## config.mk

```make
export PLATFORM = ihp-sg13g2
export DESIGN_NAME = pre_emphasis_mc
export DESIGN_NICKNAME = d
export VERILOG_FILES = /design/src/rtl/pre_emphasis_mc.sv
export SDC_FILE = /design/constraint.sdc
export NUM_CORES = 1
export LEC_CHECK = 0
export ABC_AREA = 1
export BUFFER_PORTS_ARGS = -buffer_cell sg13g2_buf_2
export CORE_ASPECT_RATIO = 0.5
export CORE_MARGIN = 22
export CORE_UTILIZATION = 66
export CTS_BUF_LIST = sg13g2_buf_16
export DETAILED_ROUTE_END_ITERATION = 16
export GPL_TIMING_DRIVEN = 0
export PLACE_DENSITY = 0.84
export SETUP_SLACK_MARGIN = 0.1
export SYNTH_ARGS = -nofsm -noshare
export SYNTH_HDL_FRONTEND = slang
export SYNTH_SLANG_ARGS = --single-unit
```

## constraint.sdc

```tcl
create_clock -name clk -period 5.4 [get_ports clk]
set_input_delay 0.81 -clock clk [delete_from_list [all_inputs] [get_ports clk]]
set_output_delay 0.81 -clock clk [all_outputs]
set_load 0.005 [all_outputs]
```

## src/rtl/pre_emphasis_mc.sv

```systemverilog
// Multi-channel TDM pre-emphasis filter y[n] = x[n] - alpha*x[n-1] with per-channel history,
// frame-start clear, runtime alpha/bypass, round-half-up, saturation and a 2-stage elastic pipe.
module pre_emphasis_mc #(
  parameter  int SAMPLE_WIDTH = 16,
  parameter  int COEF_WIDTH   = 16,
  parameter  int NUM_CH       = 2,
  localparam int CH_W         = (NUM_CH > 1) ? $clog2(NUM_CH) : 1
) (
  input  logic                    clk,
  input  logic                    rst,
  input  logic [COEF_WIDTH-1:0]   cfg_alpha,
  input  logic                    cfg_bypass,
  input  logic                    in_valid,
  output logic                    in_ready,
  input  logic [CH_W-1:0]         in_ch,
  input  logic                    in_first,
  input  logic [SAMPLE_WIDTH-1:0] x_in,
  output logic                    out_valid,
  input  logic                    out_ready,
  output logic [CH_W-1:0]         out_ch,
  output logic                    out_first,
  output logic                    out_sat,
  output logic [SAMPLE_WIDTH-1:0] y_out
);

  localparam int SW = SAMPLE_WIDTH;
  localparam int CW = COEF_WIDTH;
  localparam int PW = SW + CW + 1;

  localparam logic signed [PW-1:0] RND  = {{(PW-1){1'b0}}, 1'b1} << (CW - 2);
  localparam logic signed [PW-1:0] MAXV = {{(CW+2){1'b0}}, {(SW-1){1'b1}}};
  localparam logic signed [PW-1:0] MINV = {{(CW+2){1'b1}}, {(SW-1){1'b0}}};

  // Handshake: the whole pipe advances when the output slot is empty or being taken
  // (adv = !out_valid || out_ready); a sample transfers on in_valid && in_ready, and
  // out_* stay frozen while out_valid && !out_ready.
  logic w_adv;
  logic w_accept;
  logic w_ch_ok;
  logic signed [SW-1:0] w_hist_rd;
  logic signed [SW-1:0] w_prev;
  logic signed [PW-1:0] w_prod;

  logic signed [SW-1:0] r_hist [NUM_CH];

  logic                 r_s1_valid;
  logic signed [SW-1:0] r_s1_x;
  logic signed [PW-1:0] r_s1_prod;
  logic [CH_W-1:0]      r_s1_ch;
  logic                 r_s1_first;
  logic                 r_s1_byp;

  logic signed [PW-1:0] w_round;
  logic signed [PW-1:0] w_scaled;
  logic signed [PW-1:0] w_diff;
  logic [SW-1:0]        w_y;
  logic                 w_sat;

  assign w_adv    = !out_valid || out_ready;
  assign in_ready = w_adv;
  assign w_accept = in_valid && w_adv;

  always_comb begin
    w_ch_ok   = 1'b0;
    w_hist_rd = '0;
    for (int c = 0; c < NUM_CH; c++) begin
      if (in_ch == CH_W'(c)) begin
        w_ch_ok   = 1'b1;
        w_hist_rd = r_hist[c];
      end
    end
  end

  assign w_prev = in_first ? '0 : w_hist_rd;
  // Signed history times unsigned alpha: zero-extend alpha so it stays non-negative.
  assign w_prod = $signed({{(CW+1){w_prev[SW-1]}}, w_prev}) *
                  $signed({{(SW+1){1'b0}}, cfg_alpha});

  always_ff @(posedge clk or posedge rst) begin
    if (rst) begin
      for (int c = 0; c < NUM_CH; c++) r_hist[c] <= '0;
    end else begin
      for (int c = 0; c < NUM_CH; c++) begin
        if (w_accept && (in_ch == CH_W'(c))) r_hist[c] <= x_in;
      end
    end
  end

  always_ff @(posedge clk or posedge rst) begin
    if (rst) begin
      r_s1_valid <= 1'b0;
      r_s1_x     <= '0;
      r_s1_prod  <= '0;
      r_s1_ch    <= '0;
      r_s1_first <= 1'b0;
      r_s1_byp   <= 1'b0;
    end else if (w_adv) begin
      r_s1_valid <= in_valid;
      if (in_valid) begin
        r_s1_x     <= x_in;
        r_s1_prod  <= w_prod;
        r_s1_ch    <= in_ch;
        r_s1_first <= in_first;
        r_s1_byp   <= cfg_bypass || !w_ch_ok;
      end
    end
  end

  // Difference is kept at product width so the clamp sees every bit of the true result.
  assign w_round  = r_s1_prod + RND;
  assign w_scaled = w_round >>> (CW - 1);
  assign w_diff   = $signed({{(CW+1){r_s1_x[SW-1]}}, r_s1_x}) - w_scaled;

  always_comb begin
    w_y   = w_diff[SW-1:0];
    w_sat = 1'b0;
    if (r_s1_byp) begin
      w_y = r_s1_x;
    end else if (w_diff > MAXV) begin
      w_y   = MAXV[SW-1:0];
      w_sat = 1'b1;
    end else if (w_diff < MINV) begin
      w_y   = MINV[SW-1:0];
      w_sat = 1'b1;
    end
  end

  always_ff @(posedge clk or posedge rst) begin
    if (rst) begin
      out_valid <= 1'b0;
      y_out     <= '0;
      out_ch    <= '0;
      out_first <= 1'b0;
      out_sat   <= 1'b0;
    end else if (w_adv) begin
      out_valid <= r_s1_valid;
      if (r_s1_valid) begin
        y_out     <= w_y;
        out_ch    <= r_s1_ch;
        out_first <= r_s1_first;
        out_sat   <= w_sat;
      end
    end
  end

endmodule

```

## Yosys cells after proc, flatten, opt, wreduce, memory -nomap -nowiden

Cells that the tools add are included.

| cells by class | value |
|---|---|
| add/sub/neg operators | 2 |
| bitwise operators | 1 |
| reductions and logical operators | 7 |
| multiplexer cells | 8 |
| order comparisons | 2 |
| multiply operators | 1 |

Operator list:

| cell | count |
|---|---|
| $mux 16 | 5 |
| $add 33x16->33 const B | 1 |
| $mul 16x17->33 | 1 |
| $gt 19x16->1 const B | 1 |
| $lt 19x16->1 const B | 1 |
| $sub 16x18->19 | 1 |
| $reduce_and 2->1 | 2 |
| $logic_and 1x1->1 | 3 |
| $mux 1 | 3 |
| $logic_not 1->1 | 1 |
| $logic_or 1x1->1 | 1 |
| $not 1->1 | 1 |

| storage, ports and cells | value |
|---|---|
| logic and storage cells | 34 |
| input bits | 39 |
| bits in registers | 105 |
| output and inout bits | 21 |

## Longest topological paths before layout

Gate-level depths: netlist of the first run.

| logic depth | value |
|---|---|
| depth after elaboration | 6 |
| mapped depth | 51 |
| gate-level depth less buffers | 51 |

## Least setup slack after synthesis of the first run

OpenSTA, ideal clock, no wires.

| timing path | value |
|---|---|
| path type | input to register |
| start | in in_ch |
| end | reg r_s1_prod[29] |
| arrival time | 3.990 ns |
| path buffers | 4 |
| cell stages on the path | 40 |
| required time | 5.283 ns |
| setup slack | 1.293 ns |
| setup time | 0.117 ns |
| cell sequence | buf_16 buf_16 buf_16 nand2_1 nand2_1 nor2_2 buf_8 nand2_1 xnor2_1 xnor2_1 xnor2_1 xor2_1 xor2_1 xor2_1 xnor2_1 xor2_1 xnor2_1 xor2_1 [... 4 more ...] nand2_1 nor2_1 nand2_2 nand2_2 nand2_2 nand2_2 nand3_1 nand2_2 nand3_1 nand2_2 nand2_2 nand2_2 nand2_2 nand2_2 nand2_1 nand2_2 nand3_1 nand2_2 |

| on the way | value |
|---|---|
| word-level cells in the longest chain between the ends | 3 |

RTL lines:

| what | RTL line | RTL |
|---|---|---|
| start: declaration | 15 | `input logic [CH_W-1:0] in_ch,` |
| $mux 16 | 67 | `if (in_ch == CH_W'(c)) begin` |
| $mux 16 | 74 | `assign w_prev = in_first ? '0 : w_hist_rd;` |
| $mul 16x17->33 | 76 | `assign w_prod = $signed({{(CW+1){w_prev[SW-1]}}, w_prev}) *` |
| end signal: assignment | 101 | `r_s1_prod <= w_prod;` |
| end: declaration | 48 | `logic signed [PW-1:0] r_s1_prod;` |

Every way passes these cells.
A chain may end at the register's enable or synchronous reset.

## Final worst setup path of the first run

Ends and elaborated chain as after synthesis.

==> run_results.csv, run 1 <==
group,metric,value,unit
run_status,outcome,"complete, but fails checks",
run_status,violations,"fanout limit",
worst_setup_path,timing.rr.start,"r_hist[6]$_DFFE_PP0P_",
clocking,clk_pin_slew,20,ps
place,dpl-instance-area,26720,um^2
grt,grt_antenna_before_repair,0,
cells_and_area,fin_nets,2560,
timing,worst_pin_slew,290.3,ps
hold_path,hold_class,"flip-flop to flip-flop",
worst_setup_path,cp_slowest_cell,"xor2_1",
worst_setup_path,cp.arrival,5140,ps
grt,grt_pass1_vias,14030,
yosys,synth_cells,2358,
worst_setup_path,worst_setup_path_start_kind,"primary input",
yosys,yosysUniqueCellTypes,34,
timing,fin_worst_skew,6.877,ps
grt,overflow,0,
yosys,yosysWarnings,1,
clocking,clock-sinks,90,
yosys,syn_nets,2397,
worst_setup_path,crit_path_end_kind,"flip-flop",
route,wirelength,54210,um
yosys,synthSimpleGateAreaFrac,36.63,%
worst_setup_path,rrSetupSlack,1200,ps
route,wl_metal4,2804,um
timing,timing.fmax,0.1984,GHz
clocking,cts_tree,"built",
cells_and_area,layout-drive-gt1-share,8.752,%
place,dp_hpwl,45480,um
die,die_h,183.8,um
route,drc,0,
timing,drv_slew,0,
hold_path,hold_start,"out_ch$_DFFE_PP0P_",
worst_setup_path,timing.rr.end,"r_s1_prod[29]$_DFFE_PP0P_",
yosys,synth-xor-area-share,24.43,%
yosys,synth_compound_area_share,12.47,%
cells_and_area,diodes,0,
timing,hold_violations,0,
worst_setup_path,crit_start,"in_ch",
worst_setup_path,cp_common_cell,"nand2_2",
pwr,p_leak,772.7,nW
route,metal2_length,25870,um
grt,gr-usage-all-layers,11.74,%
hold_path,whs_endpoint,"out_ch$_DFFE_PP0P_",
yosys,netlist_area,25790,um^2
place,gp_congestion,0.5182,
grt,grt_max_degree,17,
die,core_region_area,38020,um^2
route,metal3WireLength,25450,um
route,wl_per_cell,21.47,um
die,fp-row-count,36,
worst_setup_path,critPathRequiredTime,5500,ps
worst_setup_path,worst_path_largest_cell_delay,260,ps
cells_and_area,area_growth,7.970,%
pwr,vdd_ir_drop_max,11.49,mV
grt,grt_pass1_wl,84120,um
job,drv_cap,0,
clocking,clk_latency,220,ps
die,die_x,323.6,um
yosys,synth_mux_area_share,0.1407,%
timing,finalSetupTns,0,ps
timing,setup_violations,0,
clocking,htreeDepth,4,
yosys,avgSynthCellArea,10.94,um^2
cells_and_area,n_fill_cell,1999,
yosys,synth-seq-area-share,17.09,%
route,viasPerCell,5.755,
pwr,powerDensity,224.2,nW/um^2
yosys,synth_comb_area_leader,"simple AND/OR/NAND/NOR gates",
clocking,ctsRootBufferMaster,"buf_16",
route,top_layer,"Metal5",
die,dieArea,59470,um^2
worst_setup_path,ff2ff_path_depth,40,
route,vias,14530,
die,nWellTaps,0,
route,first_pass_iters,5,
worst_setup_path,cp_max_fo,8,
route,final_antenna_net_count,0,
timing,rsz0062_at_grt,"false",
clocking,cts_buffer_depth,2,
worst_setup_path,path_class,"primary input to flip-flop",
cells_and_area,stdcell_area,27850,um^2
clocking,cts_buffers,17,
timing,layout_min_cycle_time,5041,ps
timing,fin_crit_sh,93.36,%
die,start_util,67.85,%
timing,slew_headroom,88.42,%
yosys,ys_ff_latch,90,
hold_path,hold_depth,2,
timing,fin_ws,358.6,ps
die,ios,60,
place,dp_slack,-540.6,ps
route,drt-initial-drc-count,828,
timing,drv_fanout,1,
place,io_buffers,45,
clocking,cts_hold_buf,0,
report_power, final:
part           switching (mW)  internal [mW]  total [mW]
Sequential             0.0808           1.17        1.26
Clock                   0.200          0.457       0.658
Combinational            2.43           1.90        4.33
Total                    2.71           3.53        6.24
cells in the mapped netlist:
master | number | area, um^2
nand3b_1 | 6 | 76.20
nand2_2 | 54 | 587.9
nor2_1 | 307 | 2228
xnor2_1 | 229 | 3324
dfrbpq_1 | 90 | 4409
or2_1 | 5 | 45.36
and3_1 | 1 | 12.70
a21o_1 | 40 | 508.0
a21oi_2 | 3 | 43.55
xor2_1 | 205 | 2976
buf_1 | 33 | 239.5
nor2_2 | 19 | 206.8
a221oi_1 | 1 | 14.52
nand2b_1 | 66 | 598.8
nor2b_2 | 1 | 12.70
nor2b_1 | 85 | 771.1
nor3_1 | 6 | 54.43
buf_8 | 12 | 283.0
nand2b_2 | 3 | 43.55
inv_4 | 7 | 76.20
inv_2 | 5 | 36.29
buf_4 | 20 | 290.3
buf_16 | 3 | 136.1
nand4_1 | 3 | 32.66
and2_1 | 36 | 326.6
buf_2 | 7 | 63.50
a22oi_1 | 6 | 65.09
mux2_1 | 2 | 36.29
inv_1 | 231 | 1257
nand3_1 | 103 | 934.4
o21ai_1 | 100 | 907.2
nand2_1 | 483 | 3505
a21oi_1 | 185 | 1678
or2_2 | 1 | 10.89
metrics by stage:
step | hold slack (ps) | instances | power (mW) | utilization (%)
6_report | 284.7 | 2525 | 6.242 | 73.25
5_1_grt | 298.2 | 2525 | 6.751 | 73.25
4_1_cts | 288.2 | 2499 | 6.076 | 72.47
3_5_place_dp | 280.7 | 2475 | 5.386 | 70.29
3_3_place_gp | 277.3 | 2403 | 5.255 | 68.92
2_1_floorplan | 265.7 | 2358 | 4.713 | -
cell type report:
cell class / instances / area (um^2) / share of cell area [%]
clock buffer: 17 / 771.1 / 2.769
buffer: 75 / 1022 / 3.668
clock inverter: 6 / 32.66 / 0.1173
multi-input combinational: 1950 / 19060 / 68.43
sequential: 90 / 4409 / 15.83
timing repair buffer: 144 / 1185 / 4.255
inverter: 243 / 1372 / 4.926
flip-flops by register name, indices dropped and copies added (netlist names):
register / cells
out_ch: 1
out_first: 1
out_sat: 1
out_valid: 1
r_hist: 32
r_s1_byp: 1
r_s1_ch: 1
r_s1_first: 1
r_s1_prod: 18
r_s1_valid: 1
r_s1_x: 16
y_out: 16
worst max-delay path by stage:
stage	to	depth (start not counted)
after floorplan	r_s1_prod[29]$_DFFE_PP0P_	40
after detailed placement	r_s1_prod[29]$_DFFE_PP0P_	51
after global routing	r_s1_prod[30]$_DFFE_PP0P_	43
after global placement	r_s1_prod[29]$_DFFE_PP0P_	45
final	r_s1_prod[29]$_DFFE_PP0P_	44
after CTS	r_s1_prod[29]$_DFFE_PP0P_	43
layout by cell type, fill, tap and decap left out, types with 14 or more instances in the layout:
cell type,netlist,final
a21o_1,40,40
a21oi_1,185,185
and2_1,36,36
buf_1,33,123
buf_16,3,20
buf_2,7,55
buf_4,20,24
buf_8,12,14
dfrbpq_1,90,90
inv_1,231,236
nand2_1,483,476
nand2_2,54,61
nand2b_1,66,65
nand3_1,103,103
nor2_1,307,303
nor2_2,19,23
nor2b_1,85,84
o21ai_1,100,100
xnor2_1,229,229
xor2_1,205,205
what timing repair did:
action / CTS / global route
endpoints found under the setup margin: 8 / 9
pin swaps: 1 / 37
setup buffers: 1 / 26
gates resized for setup: 5 / 23
worst max-delay path: cells and delay by family:
family / cells / cell delay [ps]
XOR/XNOR: 9 / 1600
buffers and inverters: 10 / 1030
AND/OR/NAND/NOR: 25 / 1700
routing by layer:
| layer | vias to the layer above | global-route usage, % |
|---|---|---|
| Metal1 | 7701 | - |
| Metal5 | - | 0 |
| Metal2 | 6333 | 26.53 |
| Metal4 | 10 | 0.1679 |
| Metal3 | 488 | 20.83 |
cells by family after synthesis:
logic type / after synthesis
buf+inv: 318
flops: 90
simple gates: 1179
compound gates: 335
mux: 2
xor+xnor: 434
Power figures use the tool's default switching activity.
==> run 2: changes to the inputs <==
BUFFER_PORTS_ARGS = not set   (was -buffer_cell sg13g2_buf_2)
CORE_UTILIZATION = 67   (was 66)
DONT_BUFFER_PORTS = 1   (was not set)
==> run_results.csv, run 2 (synthesis gave the netlist of run 1 again) <==
group,metric,value,unit
timing,drv_slew,0,
route,vias,14310,
worst_setup_path,ff2ff_path_depth,44,
grt,gr-usage-all-layers,11.81,%
clocking,cts_buffer_depth,2,
worst_setup_path,cp_max_fo,8,
run_status,violations,"fanout limit",
worst_setup_path,cp.arrival,5100,ps
place,io_buffers,0,
timing,timing.fmax,0.1999,GHz
job,drv_cap,0,
route,final_antenna_net_count,0,
clocking,ctsRootBufferMaster,"buf_16",
grt,grt_antenna_before_repair,0,
timing,worst_pin_slew,281.9,ps
cells_and_area,largestRegisters,"r_hist: 32 flops, r_s1_prod: 18 flops",
timing,fin_crit_sh,92.64,%
hold_path,hold_depth,2,
worst_setup_path,worst_setup_path_start_kind,"primary input",
timing,layout_min_cycle_time,5003,ps
timing,setup_violations,0,
pwr,powerDensity,226.4,nW/um^2
hold_path,hold_start,"r_hist[15]$_DFFE_PP0P_",
timing,hold_violations,0,
die,fp-row-count,36,
cells_and_area,fin_nets,2505,
die,dieArea,58740,um^2
route,drc,0,
clocking,cts_buffers,17,
worst_setup_path,cp_slowest_cell,"xor2_1",
route,drt-initial-drc-count,851,
clocking,cts_hold_buf,0,
place,dp_hpwl,45450,um
cells_and_area,largest-register,"r_hist",
route,wirelength,53900,um
run_status,outcome,"complete, but fails checks",
hold_path,hold_class,"flip-flop to flip-flop",
worst_setup_path,path_class,"primary input to flip-flop",
worst_setup_path,cp_common_cell,"nand2_2",
die,nWellTaps,0,
cells_and_area,area_growth,5.839,%
cells_and_area,final_cell_mix,"479 x nand2_1, 304 x nor2_1, 237 x inv_1",
timing,drv_fanout,1,
timing,slew_headroom,88.76,%
cells_and_area,diodes,0,
die,core_region_area,37690,um^2
worst_setup_path,timing.rr.end,"r_s1_prod[29]$_DFFE_PP0P_",
clocking,clk_pin_slew,30,ps
die,die_x,321.5,um
grt,grt_pass1_wl,84050,um
grt,grt_pass1_vias,13850,
timing,fin_worst_skew,2.347,ps
clocking,cts_tree,"built",
route,viasPerCell,5.792,
cells_and_area,n_fill_cell,1973,
hold_path,whs_endpoint,"r_hist[15]$_DFFE_PP0P_",
clocking,clk_latency,210,ps
die,die_h,182.7,um
die,ios,60,
clocking,clock-sinks,90,
pwr,p_leak,782.9,nW
timing,rsz0062_at_grt,"false",
worst_setup_path,critPathRequiredTime,5500,ps
worst_setup_path,crit_path_end_kind,"flip-flop",
place,dp_slack,-380.9,ps
route,wl_per_cell,21.82,um
cells_and_area,multiInputGateArea,19030,um^2
timing,fin_ws,397.3,ps
grt,grt_max_degree,17,
cells_and_area,largest_reg_flops,32,
cells_and_area,final_common_cell,"nand2_1",
route,first_pass_iters,5,
grt,overflow,0,
clocking,htreeDepth,4,
place,gp_congestion,0.5264,
cells_and_area,layout.cells.non_filler,2470,
cells_and_area,seqCellArea,4409,um^2
die,start_util,68.43,%
worst_setup_path,worst_path_largest_cell_delay,200,ps
place,placedCellCount,2431,
pwr,vdd_ir_drop_max,9.528,mV
worst_setup_path,timing.rr.start,"r_hist[6]$_DFFE_PP0P_",
cells_and_area,layout-drive-gt1-share,6.761,%
worst_setup_path,rrSetupSlack,1200,ps
-- run 2: cell types whose count changed in the layout (fill, tap and decap cells not counted), sizes merged --
cell  previous run  this run
buf            236       181
-- run 2: routing by layer --
metal	up-vias	global-route usage (%)	wire (um)
Metal5	-	0	7
Metal2	6258	27.69	25870
Metal3	458	20.25	25170
Metal1	7588	-	-
Metal4	2	0.08053	2851
-- run 2: worst max-delay path, delay by kind of cell --
| family | cells | cell delay (ps) |
|---|---|---|
| and+or+nand+nor | 20 | 1380 |
| buffers and inverters | 9 | 870 |
| xor gates and xnor gates | 12 | 2020 |
-- run 2: final cells by class --
class / instances / area share (%)
sequential: 90 / 16.15
buffer: 75 / 3.709
multi-input combinational: 1950 / 69.72
clock buffer: 17 / 2.825
timing repair buffer: 89 / 2.453
inverter: 243 / 5.018
clock inverter: 6 / 0.1196
-- run 2: stage by stage --
| step | util (%) | total power [mW] | hold WS [ps] | instance area [um^2] | setup TNS (ps) |
|---|---|---|---|---|---|
| after floorplan | - | 4.713 | 265.7 | 25790 | 0 |
| after global placement | 68.43 | 5.215 | 278.6 | 25790 | 0 |
| after detailed placement | 69.84 | 5.377 | 282.6 | 26320 | -2162 |
| after CTS | 72.01 | 6.061 | 289.7 | 27140 | 0 |
| after global routing | 72.43 | 6.686 | 306.3 | 27300 | 0 |
| final | 72.43 | 6.180 | 291.9 | 27300 | 0 |
-- run 2: power by group --
| group | internal (mW) | switching, mW |
|---|---|---|
| Clock | 0.457 | 0.202 |
| Combinational | 1.83 | 2.42 |
| Sequential | 1.17 | 0.0921 |
| Total | 3.47 | 2.71 |
-- run 2: what timing repair did --
action / CTS / global route
resized for setup: 4 / 12
endpoints found under the setup margin: 8 / 10
pin swaps: 1 / 16
setup buffers: 0 / 16
-- run 2: worst max path at each step --
stage	start	end	slack, ps	depth (start not counted)
2_1_floorplan	in_ch	r_s1_prod[29]$_DFFE_PP0P_	1290	40
3_3_place_gp	in_ch	r_s1_prod[29]$_DFFE_PP0P_	540	43
3_5_place_dp	in_ch	r_s1_prod[30]$_DFFE_PP0P_	-380	46
4_1_cts	in_ch	r_s1_prod[30]$_DFFE_PP0P_	190	46
5_1_grt	in_ch	r_s1_prod[29]$_DFFE_PP0P_	100	43
6_report	in_ch	r_s1_prod[29]$_DFFE_PP0P_	400	41
==> run 3: changes to the inputs <==
ABC_AREA = not set   (was 1)
BUFFER_PORTS_ARGS = -buffer_cell sg13g2_buf_2   (was not set)
DONT_BUFFER_PORTS = not set   (was 1)
PLACE_DENSITY = 0.85   (was 0.84)
==> run_results.csv, run 3 <==
group,metric,value,unit
pwr,vdd_ir_drop_max,7.927,mV
route,vias,23700,
timing,drv_slew,0,
die,core_region_area,49170,um^2
die,fp-row-count,41,
cells_and_area,final_common_cell,"buf_1",
timing,worst_pin_slew,373.2,ps
die,ios,60,
worst_setup_path,crit_path_end_kind,"flip-flop",
cells_and_area,largestRegisters,"r_hist: 32 flops, r_s1_prod: 18 flops",
timing,fin_crit_sh,101.2,%
yosys,synthFlopType,"dfrbpq_1",
place,dp_hpwl,77930,um
yosys,syn_nets,2933,
route,final_antenna_net_count,0,
worst_setup_path,cp_max_fo,8,
die,die_x,361.4,um
pwr,powerDensity,184.3,nW/um^2
worst_setup_path,worst_path_largest_cell_delay,290,ps
timing,fin_ws,-64.75,ps
place,dp_slack,-1708,ps
clocking,clk_latency,220,ps
route,metal2_length,39220,um
cells_and_area,area_growth,15.38,%
clocking,clock-sinks,90,
grt,grt_antenna_before_repair,0,
place,gp_congestion,0.6210,
yosys,synth-seq-area-share,13.06,%
worst_setup_path,path_class,"primary input to flip-flop",
cells_and_area,largest-register,"r_hist",
timing,hold_violations,0,
timing,slew_headroom,85.11,%
grt,grt_max_degree,17,
grt,overflow,0,
worst_setup_path,worst_setup_path_start_kind,"primary input",
cells_and_area,final_cell_mix,"384 x buf_1, 369 x nand2_1, 285 x o21ai_1",
yosys,avgSynthCellArea,11.67,um^2
run_status,outcome,"complete, but fails checks",
clocking,cts_buffer_depth,2,
cells_and_area,stdcell_area,38950,um^2
route,drc,0,
place,io_buffers,45,
route,viasPerCell,7.223,
clocking,cts_tree,"built",
cells_and_area,diodes,0,
cells_and_area,post-route-util,79.21,%
timing,layout_min_cycle_time,5465,ps
route,drt-initial-drc-count,2518,
yosys,synth.top_cells.by_area,"dfrbpq_1 13%, xnor2_1 11%, nand2_1 8.1%",
yosys,synth_cells,2894,
timing,setup_violations,1,
place,dpl-instance-area,35280,um^2
timing,whs,279.3,ps
yosys,synth.top_cell.area_share,13.06,%
yosys,synthTopCellsByCount,"378 x nand2_1, 285 x o21ai_1, 253 x xnor2_1",
worst_setup_path,critPathRequiredTime,5480,ps
die,nWellTaps,0,
yosys,yosysMostFrequentCell,"nand2_1",
grt,grt_pass1_wl,143300,um
route,metal3WireLength,42730,um
yosys,yosysUniqueCellTypes,41,
worst_setup_path,cp_slowest_cell,"xnor2_1",
route,wl_metal4,15110,um
clocking,cts_buffers,17,
die,die_h,202.7,um
clocking,htreeDepth,4,
cells_and_area,fin_nets,3316,
cells_and_area,layout-drive-gt1-share,14.26,%
grt,grt_pass1_vias,20880,
pwr,p_leak,933.3,nW
route,wirelength,101200,um
job,drv_cap,0,
route,first_pass_iters,6,
hold_path,hold_class,"flip-flop to flip-flop",
clocking,ctsRootBufferMaster,"buf_16",
yosys,ys_ff_latch,90,
die,start_util,68.65,%
route,wl_per_cell,30.85,um
grt,gr-usage-all-layers,16.46,%
yosys,netlist_area,33760,um^2
cells_and_area,largest_reg_flops,32,
timing,timing.fmax,0.1830,GHz
die,dieArea,73270,um^2
yosys,yosysWarnings,1,
worst_setup_path,cp.arrival,5550,ps
timing,drv_fanout,1,
timing,rsz0062_at_grt,"true",
yosys,synth_top_area_cell,"dfrbpq_1",
run_status,violations,"fanout limit, setup timing",
timing,fin_worst_skew,6.380,ps
clocking,clk_pin_slew,20,ps
[run 3: changes by cell type after synthesis, sizes merged, moves of 47 or more]
cell    delta
a22oi     +90
buf      +300
inv      -159
mux2      +63
nand4     +65
or3       +56
a21o      +47
xor2     -111
a221oi   +117
o21ai    +185
and2      +60
nand2    -149
nor2     -184
[run 3: layout make-up]
class,count,area [um^2]
Clock inverter,6,32.66
Fill cell,2184,10220
Sequential cell,90,4409
Inverter,84,460.9
Buffer,375,4351
Timing Repair Buffer,364,3854
Multi-Input combinational cell,2345,25070
Clock buffer,17,771.1
[run 3: kinds of logic (layout without fill, tap and decap cells)]
logic type / after synthesis / in the layout / synth area share, %
multiplexers: 65 / 65 / 3.510
XOR/XNOR: 347 / 347 / 14.92
flip-flops: 90 / 90 / 13.06
AO/OA/AOI/OAI: 757 / 757 / 23.87
AND/OR/NAND/NOR: 1176 / 1176 / 31.07
buffers and inverters: 459 / 846 / 13.57
[run 3: path summary, 6_finish.rpt]
kind                                             start                        end  slack (ps)  cells past startpoint
min in group asynchronous                          rst  r_s1_prod[28]$_DFFE_PP0P_        1000                      3
worst min register to register    y_out[9]$_DFFE_PP0P_       y_out[9]$_DFFE_PP0P_         280                      2
max in group asynchronous                          rst      r_hist[2]$_DFFE_PP0P_        3610                      6
worst max register to register  r_hist[24]$_DFFE_PP0P_  r_s1_prod[29]$_DFFE_PP0P_         480                     33
worst min-delay path              y_out[9]$_DFFE_PP0P_       y_out[9]$_DFFE_PP0P_         280                      2
worst max-delay path                          in_first  r_s1_prod[29]$_DFFE_PP0P_         -60                     34
[run 3: what timing repair did]
| action | CTS | global route |
|---|---|---|
| gates cloned | 0 | 0 |
| setup buffers | 81 | 84 |
| endpoints found under the setup margin | 18 | 8 |
| pin swaps | 77 | 145 |
| hold endpoints to repair | 0 | 0 |
| gates resized for setup | 109 | 162 |
| hold buffers | 0 | 0 |
[run 3: critical path, delay by kind of cell]
| kind | cells | cell delay (ps) |
|---|---|---|
| multiplexers | 1 | 140 |
| buffers and inverters | 10 | 1320 |
| AO/OA/AOI/OAI | 11 | 1250 |
| AND/OR/NAND/NOR | 6 | 790 |
| XOR/XNOR | 6 | 1220 |
[run 3: stage by stage]
| stage | std cells | setup TNS [ps] | power [mW] |
|---|---|---|---|
| 2_1_floorplan | 2894 | 0 | 4.854 |
| 3_3_place_gp | 2939 | -419.3 | 5.619 |
| 3_5_place_dp | 3093 | -19350 | 5.841 |
| 4_1_cts | 3197 | 0 | 6.762 |
| 5_1_grt | 3281 | -355.3 | 7.593 |
| 6_report | 3281 | -64.75 | 7.180 |
[run 3: where the power goes]
group          internal, mW  switching, mW
registers              1.17         0.0895
clock network         0.457          0.217
logic                  2.32           2.93
[run 3: per-layer routing]
layer	part of all wire (%)	vias to the layer above	global-route usage, %
Metal5	4.1	-	1.457
Metal4	15	374	2.838
Metal3	42	2081	26.77
Metal2	39	10460	35.81
Metal1	-	10790	-
